$ cat src/rtl/cube_rx.sv
// cube_rx: decodes the cube raster serial line into WORD_BITS-wide words.
// Pulse-width bit decode, latch-gap frame detection, valid/ready output.
// Ports:
//   clk, reset        single clock, async active-high reset
//   sin               raw serial line (asynchronous to clk)
//   data, data_valid  last completed word / unconsumed-word flag
//   data_ready        consumer accept (handshake when valid & ready)
//   frame_done        1-cycle pulse at each frame boundary
//   word_count        words in last completed frame (saturates at 1023)
//   err               1-cycle pulse: glitch, stuck-high, partial word, drop
//   overflow          sticky: a word was dropped
module cube_rx #(
    parameter int WORD_BITS    = 24,
    parameter int GLITCH_MAX   = 8,
    parameter int T1_MIN       = 40,
    parameter int HIGH_MAX     = 120,
    parameter int LATCH_CYCLES = 2500
) (
    input  logic                 clk,
    input  logic                 reset,
    input  logic                 sin,
    input  logic                 data_ready,
    output logic [WORD_BITS-1:0] data,
    output logic                 data_valid,
    output logic                 frame_done,
    output logic [9:0]           word_count,
    output logic                 err,
    output logic                 overflow
);

    localparam int LW = $clog2(LATCH_CYCLES + 1);
    localparam int BW = $clog2(WORD_BITS + 1);

    localparam logic [1:0] ST_SYNC = 2'd0;
    localparam logic [1:0] ST_IDLE = 2'd1;
    localparam logic [1:0] ST_HIGH = 2'd2;
    localparam logic [1:0] ST_LOW  = 2'd3;

    localparam logic [LW-1:0] LATCH_LAST = LW'(LATCH_CYCLES - 1);
    localparam logic [LW-1:0] LOW_SAT    = {LW{1'b1}};
    localparam logic [BW-1:0] BIT_LAST   = BW'(WORD_BITS - 1);

    // s1/s2 synchronize; s3 is the previous synchronized value for edges
    logic s1_q, s2_q, s3_q;
    logic rise, fall;

    logic [1:0]           state_q, state_d;
    logic [7:0]           high_cnt_q, high_cnt_d;
    logic [LW-1:0]        low_cnt_q, low_cnt_d;
    logic [BW-1:0]        bit_cnt_q, bit_cnt_d;
    logic [WORD_BITS-1:0] shreg_q, shreg_d;
    logic [9:0]           frame_cnt_q, frame_cnt_d;
    logic                 done_q, done_d;
    logic [WORD_BITS-1:0] data_q, data_d;
    logic                 dv_q, dv_d;
    logic                 fd_q, fd_d;
    logic [9:0]           wc_q, wc_d;
    logic                 err_q, err_d;
    logic                 ovf_q, ovf_d;
    logic                 err_fsm, err_ovf;

    assign rise = s2_q & ~s3_q;
    assign fall = ~s2_q & s3_q;

    always_comb begin
        state_d     = state_q;
        high_cnt_d  = high_cnt_q;
        low_cnt_d   = low_cnt_q;
        bit_cnt_d   = bit_cnt_q;
        shreg_d     = shreg_q;
        frame_cnt_d = frame_cnt_q;
        done_d      = 1'b0;
        fd_d        = 1'b0;
        wc_d        = wc_q;
        err_fsm     = 1'b0;

        unique case (state_q)
            ST_SYNC: begin
                bit_cnt_d = '0;
                if (s2_q) begin
                    low_cnt_d = '0;
                end else if (low_cnt_q == LATCH_LAST) begin
                    low_cnt_d = '0;
                    state_d   = ST_IDLE;
                end else begin
                    low_cnt_d = low_cnt_q + 1'b1;
                end
            end
            ST_IDLE: begin
                if (rise) begin
                    state_d     = ST_HIGH;
                    high_cnt_d  = 8'd1;
                    bit_cnt_d   = '0;
                    frame_cnt_d = '0;
                end
            end
            ST_HIGH: begin
                if (fall) begin
                    state_d   = ST_LOW;
                    low_cnt_d = LW'(1);
                    if (high_cnt_q <= 8'(GLITCH_MAX)) begin
                        err_fsm = 1'b1;
                    end else begin
                        shreg_d = {shreg_q[WORD_BITS-2:0],
                                   high_cnt_q >= 8'(T1_MIN)};
                        if (bit_cnt_q == BIT_LAST) begin
                            bit_cnt_d = '0;
                            done_d    = 1'b1;
                            if (frame_cnt_q != 10'h3FF)
                                frame_cnt_d = frame_cnt_q + 10'd1;
                        end else begin
                            bit_cnt_d = bit_cnt_q + 1'b1;
                        end
                    end
                end else if (high_cnt_q >= 8'(HIGH_MAX)) begin
                    // this cycle is pulse cycle HIGH_MAX+1: stuck line
                    err_fsm   = 1'b1;
                    state_d   = ST_SYNC;
                    bit_cnt_d = '0;
                    low_cnt_d = '0;
                end else if (high_cnt_q != 8'hFF) begin
                    high_cnt_d = high_cnt_q + 8'd1;
                end
            end
            ST_LOW: begin
                if (rise) begin
                    state_d    = ST_HIGH;
                    high_cnt_d = 8'd1;
                end else if (low_cnt_q == LATCH_LAST) begin
                    fd_d      = 1'b1;
                    wc_d      = frame_cnt_q;
                    err_fsm   = (bit_cnt_q != '0);
                    bit_cnt_d = '0;
                    low_cnt_d = '0;
                    state_d   = ST_IDLE;
                end else if (low_cnt_q != LOW_SAT) begin
                    low_cnt_d = low_cnt_q + 1'b1;
                end
            end
            default: begin
                state_d = ST_SYNC;
            end
        endcase
    end

    // Output word buffer: a completed word is offered one cycle after
    // completion; it is dropped if the previous one is still held.
    always_comb begin
        data_d  = data_q;
        dv_d    = dv_q;
        ovf_d   = ovf_q;
        err_ovf = 1'b0;
        if (done_q) begin
            if (dv_q && !data_ready) begin
                err_ovf = 1'b1;
                ovf_d   = 1'b1;
            end else begin
                data_d = shreg_q;
                dv_d   = 1'b1;
            end
        end else if (dv_q && data_ready) begin
            dv_d = 1'b0;
        end
        err_d = err_fsm | err_ovf;
    end

    always_ff @(posedge clk or posedge reset) begin
        if (reset) begin
            s1_q        <= 1'b0;
            s2_q        <= 1'b0;
            s3_q        <= 1'b0;
            state_q     <= ST_SYNC;
            high_cnt_q  <= '0;
            low_cnt_q   <= '0;
            bit_cnt_q   <= '0;
            shreg_q     <= '0;
            frame_cnt_q <= '0;
            done_q      <= 1'b0;
            data_q      <= '0;
            dv_q        <= 1'b0;
            fd_q        <= 1'b0;
            wc_q        <= '0;
            err_q       <= 1'b0;
            ovf_q       <= 1'b0;
        end else begin
            s1_q        <= sin;
            s2_q        <= s1_q;
            s3_q        <= s2_q;
            state_q     <= state_d;
            high_cnt_q  <= high_cnt_d;
            low_cnt_q   <= low_cnt_d;
            bit_cnt_q   <= bit_cnt_d;
            shreg_q     <= shreg_d;
            frame_cnt_q <= frame_cnt_d;
            done_q      <= done_d;
            data_q      <= data_d;
            dv_q        <= dv_d;
            fd_q        <= fd_d;
            wc_q        <= wc_d;
            err_q       <= err_d;
            ovf_q       <= ovf_d;
        end
    end

    assign data       = data_q;
    assign data_valid = dv_q;
    assign frame_done = fd_q;
    assign word_count = wc_q;
    assign err        = err_q;
    assign overflow   = ovf_q;

endmodule

$ cat config.mk
export PLATFORM = asap7
export DESIGN_NAME = cube_rx
export DESIGN_NICKNAME = d
export VERILOG_FILES = /design/src/rtl/cube_rx.sv
export SDC_FILE = /design/constraint.sdc
export NUM_CORES = 1
export LEC_CHECK = 0
export BUFFER_PORTS_ARGS = -buffer_cell BUFx2_ASAP7_75t_R
export CAP_MARGIN = 20
export CORE_UTILIZATION = 58
export CORNER = TC
export DETAILED_ROUTE_END_ITERATION = 8
export PLACE_DENSITY = 0.79
export SYNTH_ARGS = -nofsm -noshare
export SYNTH_HDL_FRONTEND = slang
export SYNTH_SLANG_ARGS = --single-unit
$ cat constraint.sdc
# times in ps, capacitances in fF
create_clock -name clk -period 770 [get_ports clk]
set_input_delay 154 -clock clk [delete_from_list [all_inputs] [get_ports clk]]
set_output_delay 154 -clock clk [all_outputs]
set_load 3 [all_outputs]
==> results.txt, run 1 <==
Die W = 13.5 µm
Post-CTS setup repair buffer count = 0
Synth area leader = DFFASRHQNx1
FFs w/ async S/R, synth = 100%
Critical path's slowest cell = AND4x1
DRC = 0
Worst vdd ir = 1.33 mV
PwrDens = 2230 nW/µm²
CP max FO = 27
Worst min-delay path class = reg -> reg
Worst path bufs/invs = 2
Syn Inst Count = 511
Worst setup SP type = flop
Cell family with most CP delay = simple AND/OR/NAND/NOR gates
Cts repair resizes = 0
Critical-path cell list = INVx2 -> AND4x1 -> NAND2x1 -> BUFx3 -> OA22x2 -> OAI21x1
Switching pwr = 0.0000647 W
Final setup TNS = 0 ps
Bufs on Longest Clock Path = 2
Number of synthesized register bits = 103
Number of global-route vias before repair = 4,532
Min-delay src = s1_q
Commonest cells post-synth = DFFASRHQNx1, INVx1, NAND2x1
Initial Util = 59.1%
Wire length on M3 = 628 µm
TritonCTS buffer count = 9
Pins Over Slew Limit = 0
Clk_skew = 4.78 ps
CP Data Arrival Time = 481 ps
Clock Root Buffer = BUFx4
Crit path from = state_q[1]
Period utilization = 56.2%
R2R Path Start = state_q[1]
Worst slew pin tran = 199 ps
Wirelength per Cell = 1.67 µm
Total of warnings raised by yosys = 1
Top-area cell type share of the netlist area = 50.9%
Die area = 182 µm²
Largest net degree at the start of global routing = 54
WHS = 46.1 ps
Max Clk Rate = 2310 MHz
Cell area after synthesis = 76.7 µm²
CTS tree = built
CTS H-tree lvls = 3
Max_cap viols = 0
Final min period = 433 ps
Sw Ratio = 33.5%
Fin nets = 640
GR Overflow Total = 0
Die H = 13.5 µm
GRT Total Usage = 8.66%
Rel. slew slack = 37.7%
Core area = 130 µm²
Final Hold Vio Count = 0
RePlAce Congestion = 0.549
CTS Sinks = 103
Share of layout cells above drive strength 1 = 21.8%
IO Port Bufs = 41
Internal power = 0.000128 W
Final setup violating endpoints = 0
Site row count = 42
RSZ-0062 raised after global routing = no
M4 Routed Length = 101 µm
Synthesized area per cell = 0.150 µm²
Pre-Repair DR Iteration Count = 4
Clock slew at reported path FFs = 30 ps
Register share of total power = 45.5%
Top layer in use = M5
Gate power share = 5.6%
Area delta synth->final = 12.8%
Drt first-iter violations = 82
Vias = 4,922
Leakage = 64.3 nW
Routed Antenna Nets = 0
Vias per cell = 6.79
CP Class = reg -> reg
Cell with the most instances after synthesis = DFFASRHQNx1
Post-DP HPWL = 846 µm
Clock network fraction of total power = 48.9%
Wire length on M2 = 452 µm
Crit. End Element = flop
Top cells by area, synth = DFFASRHQNx1, NAND2x1, OA21x2
ANT cells = 0
Global-route wire length before repair = 2070 µm
Top FF cell, synth = DFFASRHQNx1
Clock Latency Late Sink = 67 ps
Netlist cell types = 35
Sequential share of the synthesized area = 50.9%
Critical Path Max Stage Delay = 117 ps
Status = finished clean
Worst EP required = 818 ps
Hold_buf cts = 0
Detailed Route WL = 1210 µm
IO Pins = 42
-- final cells by class --
| class | instances | area, µm² |
|---|---|---|
| Timing Repair Buffer | 43 | 3.16 |
| Sequential cell | 103 | 39.0 |
| Inverter | 67 | 2.97 |
| Clock buffer | 12 | 1.50 |
| Multi-Input combinational cell | 309 | 32.2 |
| Tap cell | 84 | 2.45 |
| Clock inverter | 4 | 0.627 |
| Tie cell | 103 | 4.51 |
| Fill cell | 670 | 43.4 |
-- state kept, by name, summed over array words and instances, names as in the netlist, 2 cells and up --
| name | count |
|---|---|
| data | 24 |
| shreg_q | 24 |
| low_cnt_q | 12 |
| frame_cnt_q | 10 |
| word_count | 10 |
| high_cnt_q | 8 |
| bit_cnt_q | 5 |
| state_q | 2 |
-- routing by layer --
metal  up-vias  GRT usage (%)
M1        1883              -
M2        2772           19.8
M3         233           18.0
M4          34           1.97
M5           0           2.86
M6           0              0
M7           -              0
-- per-stage QoR --
stage	setup WS, ps	total power [W]	util (%)	area (µm²)	std cells
floorplan	342	0.000100	-	81.1	613
global placement	351	0.000101	65.0	84.3	709
detailed placement	339	0.000102	65.0	84.3	709
CTS	339	0.000194	66.6	86.5	725
global route	319	0.000200	66.6	86.5	725
finish	337	0.000193	66.6	86.5	725
-- path summary, 6_finish.rpt --
check,endpoint,slack (ps),cells after the start
worst min register to register,s2_q,46,1
worst max register to register,bit_cnt_q[3],337,6
worst max-delay path,bit_cnt_q[3],337,6
min in group asynchronous,shreg_q[17],109,2
max in group asynchronous,high_cnt_q[6],518,3
worst min-delay path,s2_q,46,1
-- placed cells by master (no fill, tap or decap), types with 2 or more instances in the layout --
cell / Yosys / layout
AOI22x1: 7 / 7
OR4x2: 2 / 2
INVx3: 0 / 2
OR5x1: 6 / 6
BUFx10: 0 / 2
AND3x1: 32 / 32
NOR2x1: 10 / 10
OAI21x1: 21 / 21
OA21x2: 42 / 42
TIEHIx1: 1 / 103
BUFx2: 25 / 41
AND2x2: 10 / 10
AND5x1: 3 / 3
NAND2x1: 54 / 54
BUFx4: 0 / 9
INVx1: 66 / 65
NAND3x1: 2 / 2
OA211x2: 14 / 14
OR4x1: 8 / 8
BUFx3: 4 / 2
AOI21x1: 30 / 30
DFFASRHQNx1: 103 / 103
AOI211x1: 3 / 3
OR2x2: 6 / 6
OAI22x1: 11 / 11
AO21x1: 8 / 8
NOR3x1: 2 / 2
AO32x1: 2 / 2
AO211x2: 2 / 2
OR3x1: 29 / 29
-- power by group through the flow --
stage	Combinational, W	Clock [W]	Sequential, W
5_1_grt	0.0000116	0.000100	0.0000878
4_1_cts	0.0000106	0.0000956	0.0000878
2_1_floorplan	0.00000972	0	0.0000908
3_5_place_dp	0.0000106	0	0.0000910
6_report	0.0000108	0.0000945	0.0000878
3_3_place_gp	0.0000105	0	0.0000910
-- cells by family after synthesis --
kind of cell / Yosys count / share of synthesized area (%)
compound gates: 142 / 21.8
xor+xnor: 2 / 0.418
buf+inv: 98 / 7.02
flops: 103 / 50.9
other cells: 1 / 0.0571
simple gates: 165 / 19.8
-- worst register-to-register path: stages, from the launching register on --
cell	delay (ps)
DFFASRHQNx1	98
INVx2	40
AND4x1	118
NAND2x1	48
BUFx3	59
OA22x2	43
OAI21x1	8
(Power assumes the default switching activity.)
==> run 2: changes to the inputs <==
- CORE_UTILIZATION: 58 -> 55
- PLACE_DENSITY: 0.79 -> 0.78
- clock period: 770 -> 350 ps (I/O delays scaled with it)
==> results.txt, run 2 (same netlist as run 1, synthesis figures left out) <==
Status = finished clean
Largest net degree at the start of global routing = 55
Vias per cell = 6.74
Most frequent cells in the layout = DFFASRHQNx1, TIEHIx1, INVx1, NAND2x1
Leakage = 71.1 nW
IO Pins = 42
Worst slew pin tran = 111 ps
ANT cells = 0
Worst path bufs/invs = 1
Drt first-iter violations = 114
Site row count = 43
Critical Path Max Stage Delay = 72 ps
Number of global-route vias before repair = 4,762
Critical-path cell list = BUFx3 -> OR2x2 -> OR4x1 -> OR3x1 -> OA211x2 -> AOI22x1
Post-DP HPWL = 917 µm
CP Data Arrival Time = 370 ps
Clock Root Buffer = BUFx4
Clock slew at reported path FFs = 29 ps
PwrDens = 4750 nW/µm²
Max_cap viols = 0
Critical path's slowest cell = DFFASRHQNx1
Final core occ = 65.4%
Non-Filler Instances = 761
Cts repair resizes = 0
Wirelength per Cell = 1.65 µm
Die W = 13.8 µm
Routed Antenna Nets = 0
CTS H-tree lvls = 3
Worst vdd ir = 2.69 mV
GRT Total Usage = 8.31%
RSZ-0062 raised after global routing = no
IO Port Bufs = 41
Share of layout cells above drive strength 1 = 25.8%
Final setup TNS = 0 ps
TritonCTS buffer count = 9
CTS Sinks = 103
RePlAce Congestion = 0.561
Core area = 137 µm²
Worst min-delay path class = in -> async
Detailed Route WL = 1260 µm
Area delta synth->final = 16.6%
Bufs on Longest Clock Path = 2
Final Hold Vio Count = 0
Fin nets = 674
Die area = 191 µm²
Final min period = 323 ps
Global-route wire length before repair = 2140 µm
Cell family with most CP delay = simple AND/OR/NAND/NOR gates
CP Class = reg -> reg
CP max FO = 11
Worst EP required = 397 ps
Pre-Repair DR Iteration Count = 4
Period utilization = 92.2%
Max Clk Rate = 3100 MHz
Final setup violating endpoints = 0
Vias = 5,127
Die H = 13.8 µm
GR Overflow Total = 0
Clock Latency Late Sink = 67 ps
Placed cell count = 744
DRC = 0
Initial Util = 56.1%
Crit. End Element = flop
Pins Over Slew Limit = 0
Rel. slew slack = 65.4%
Clk_skew = 5.62 ps
Worst setup SP type = flop
CTS tree = built
[run 2: cell count changes in the layout (fill, tap and decap cells not counted), moves of 2 or more]
cell / change
BUFx6f: +2
INVx5: +2
BUFx3: +31
BUFx8: +2
[run 2: metal layers]
layer	up-vias	global-route usage, %	routed length (µm)
M1	1951	-	-
M2	2891	18.7	465
M3	251	17.9	676
M4	32	1.69	93
M5	2	2.22	23
M6	0	0	0
M7	-	0	0
[run 2: cell type report]
type	instances	area [µm²]
flip-flops and latches	103	39.0
well taps	86	2.51
fillers	691	47.3
tie cells	103	4.51
repair buffers	77	6.24
inverters	67	2.97
clock inverters	3	0.277
clock buffers	13	1.65
multi-input cells	309	32.2
[run 2: worst paths after layout]
check                      startpoint      endpoint  slack [ps]  cells after the start
hold / removal                  reset      data[18]           7                      2
setup reg to reg           state_q[0]  low_cnt_q[0]          27                      6
min in group clk           data_ready    data_valid          13                      2
max in group asynchronous       reset      overflow         250                      3
setup / recovery           state_q[0]  low_cnt_q[0]          27                      6
hold reg to reg                  s1_q          s2_q          46                      1
[run 2: worst register-to-register path, stage by stage (launching register included)]
cell	delay, ps
DFFASRHQNx1	72
BUFx3	31
OR2x2	28
OR4x1	44
OR3x1	54
OA211x2	59
AOI22x1	17
[run 2: where the power goes]
group | leakage [nW] | internal, W | total [W] | switching, W
clock network | 2.43 | 0.0000919 | 0.000206 | 0.000114
registers | 14.6 | 0.000191 | 0.000193 | 0.00000160
logic | 54.0 | 0.00000530 | 0.0000260 | 0.0000206
[run 2: timing repair]
| action | 4_1_cts | 5_1_grt |
|---|---|---|
| endpoints found under the hold margin | 1 | 0 |
| setup endpoints to repair | 0 | 0 |
| setup buffers | 0 | 0 |
| hold buffers | 1 | 0 |
[run 2: stage by stage]
stage	cell area, µm²	power (W)	setup slack, ps	hold slack [ps]
2_1_floorplan	81.1	0.000221	6.18	46.6
3_3_place_gp	87.4	0.000225	33.1	47.7
3_5_place_dp	87.4	0.000225	29.5	49.7
4_1_cts	89.4	0.000427	28.3	7.98
5_1_grt	89.4	0.000438	19.3	5.94
6_report	89.4	0.000425	27.3	6.87
==> run 3: changes to the inputs <==
==> constraint.sdc (replaced) <==
# times in ps, capacitances in fF
create_clock -name clk -period 350 [get_ports clk]
set_input_delay 52.5 -clock clk [delete_from_list [all_inputs] [get_ports clk]]
set_output_delay 52.5 -clock clk [all_outputs]
set_load 3 [all_outputs]
==> results.txt, run 3 (same netlist as run 1, synthesis figures left out) <==
Post-CTS setup repair buffer count = 0
Die area = 191 µm²
IO Port Bufs = 41
R2R Path Start = state_q[0]
Leakage = 70.7 nW
Hold depth = 3
CTS Sinks = 103
Area delta synth->final = 16.5%
Status = finished clean
M4 Routed Length = 95 µm
Wire length on M3 = 655 µm
CP max FO = 11
Final Hold Vio Count = 0
DRC = 0
RSZ-0062 raised after global routing = no
Crit path from = state_q[0]
Max_cap viols = 0
CP Class = reg -> reg
Clk_skew = 4.82 ps
Period utilization = 94.6%
Pre-Repair DR Iteration Count = 4
Global-route wire length before repair = 2150 µm
Worst slew pin tran = 113 ps
CTS H-tree lvls = 3
CP Data Arrival Time = 379 ps
TritonCTS buffer count = 9
Bufs on Longest Clock Path = 2
Die W = 13.8 µm
RePlAce Congestion = 0.566
Final min period = 331 ps
Largest net degree at the start of global routing = 52
Clock slew at reported path FFs = 29 ps
Post-DP HPWL = 903 µm
Site row count = 43
Routed Antenna Nets = 0
Pre-CTS WS = 24.9 ps
Worst vdd ir = 2.67 mV
Non-Filler Instances = 763
Share of layout cells above drive strength 1 = 26.0%
GR Overflow Total = 0
Vias per cell = 6.72
Most frequent cells in the layout = DFFASRHQNx1, TIEHIx1, INVx1, NAND2x1, BUFx2
Dpl cell area = 87.3 µm²
Wirelength per Cell = 1.64 µm
Vias = 5,127
Detailed Route WL = 1250 µm
R2r worst-path depth = 6
Core area = 137 µm²
Hold_buf cts = 4
ANT cells = 0
Placed cell count = 743
Worst EP required = 398 ps
Cts repair resizes = 0
Final instance area = 89.3 µm²
Min-delay src = data_ready
Die H = 13.8 µm
CTS tree = built
Rel. slew slack = 64.6%
Fin nets = 676
Worst setup SP type = flop
Worst min-delay path class = in -> reg
Drt first-iter violations = 153
Clock Latency Late Sink = 67 ps
Final setup violating endpoints = 0
Initial Util = 56.1%
Wire length on M2 = 470 µm
Clock Root Buffer = BUFx4
Number of global-route vias before repair = 4,776
PwrDens = 4580 nW/µm²
IO Pins = 42
Pins Over Slew Limit = 0
Final WS setup = 19.0 ps
Max Clk Rate = 3020 MHz
GRT Total Usage = 8.36%
Final setup TNS = 0 ps
Crit. End Element = flop
==> run 3: cell types whose count changed in the layout (fill, tap and decap cells not counted) <==
cell	before	now
BUFx2	42	46
BUFx3	33	32
BUFx8	3	1
INVx3	2	3
INVx4	0	1
INVx5	2	1
==> run 3: area by class of cell <==
class / instances / area (µm²)
inverter: 67 / 2.97
tap: 86 / 2.51
clock buffer: 12 / 1.37
clock inverter: 4 / 0.335
fill: 672 / 47.4
tie: 103 / 4.51
sequential: 103 / 39.0
multi-input combinational: 309 / 32.2
timing repair buffer: 79 / 6.37
==> run 3: where the power goes <==
| group | leakage (nW) | internal, W | switching [W] | total [W] |
|---|---|---|---|---|
| Sequential | 14.6 | 0.000191 | 0.00000162 | 0.000193 |
| Combinational | 54.0 | 0.00000572 | 0.0000207 | 0.0000265 |
| Clock | 2.07 | 0.0000763 | 0.000114 | 0.000190 |
| Total | 70.7 | 0.000273 | 0.000136 | 0.000409 |
==> run 3: stage by stage <==
stage          total power [W]  util [%]  hold WS [ps]
2_1_floorplan         0.000221         -          42.1
3_3_place_gp          0.000225      63.9          47.3
3_5_place_dp          0.000225      63.9          48.4
4_1_cts               0.000413      65.3          8.47
5_1_grt               0.000425      65.3          5.92
6_report              0.000409      65.3          9.79
==> run 3: final timing paths <==
kind / end / slack [ps]
min: data_valid / 10
max reg2reg: low_cnt_q[0] / 19
max in group asynchronous: high_cnt_q[7] / 238
min reg2reg: s2_q / 45
max: low_cnt_q[0] / 19
min in group asynchronous: data[18] / 13
==> run 3: worst max-delay path, stage by stage, from the launching register on <==
cell         delay, ps
DFFASRHQNx1         76
BUFx3               32
OR2x2               27
OR4x1               44
OR3x1               56
OA211x2             59
AOI22x1             16
==> run 3: layer usage <==
metal  vias up  GRT usage, %  part of all wire (%)
M1        1955             -                     -
M6           0             0                     0
M2        2880          18.7                    38
M5           0          2.54                   2.2
M4          34          2.12                   7.6
M3         258          17.6                    52
M7           -             0                     0
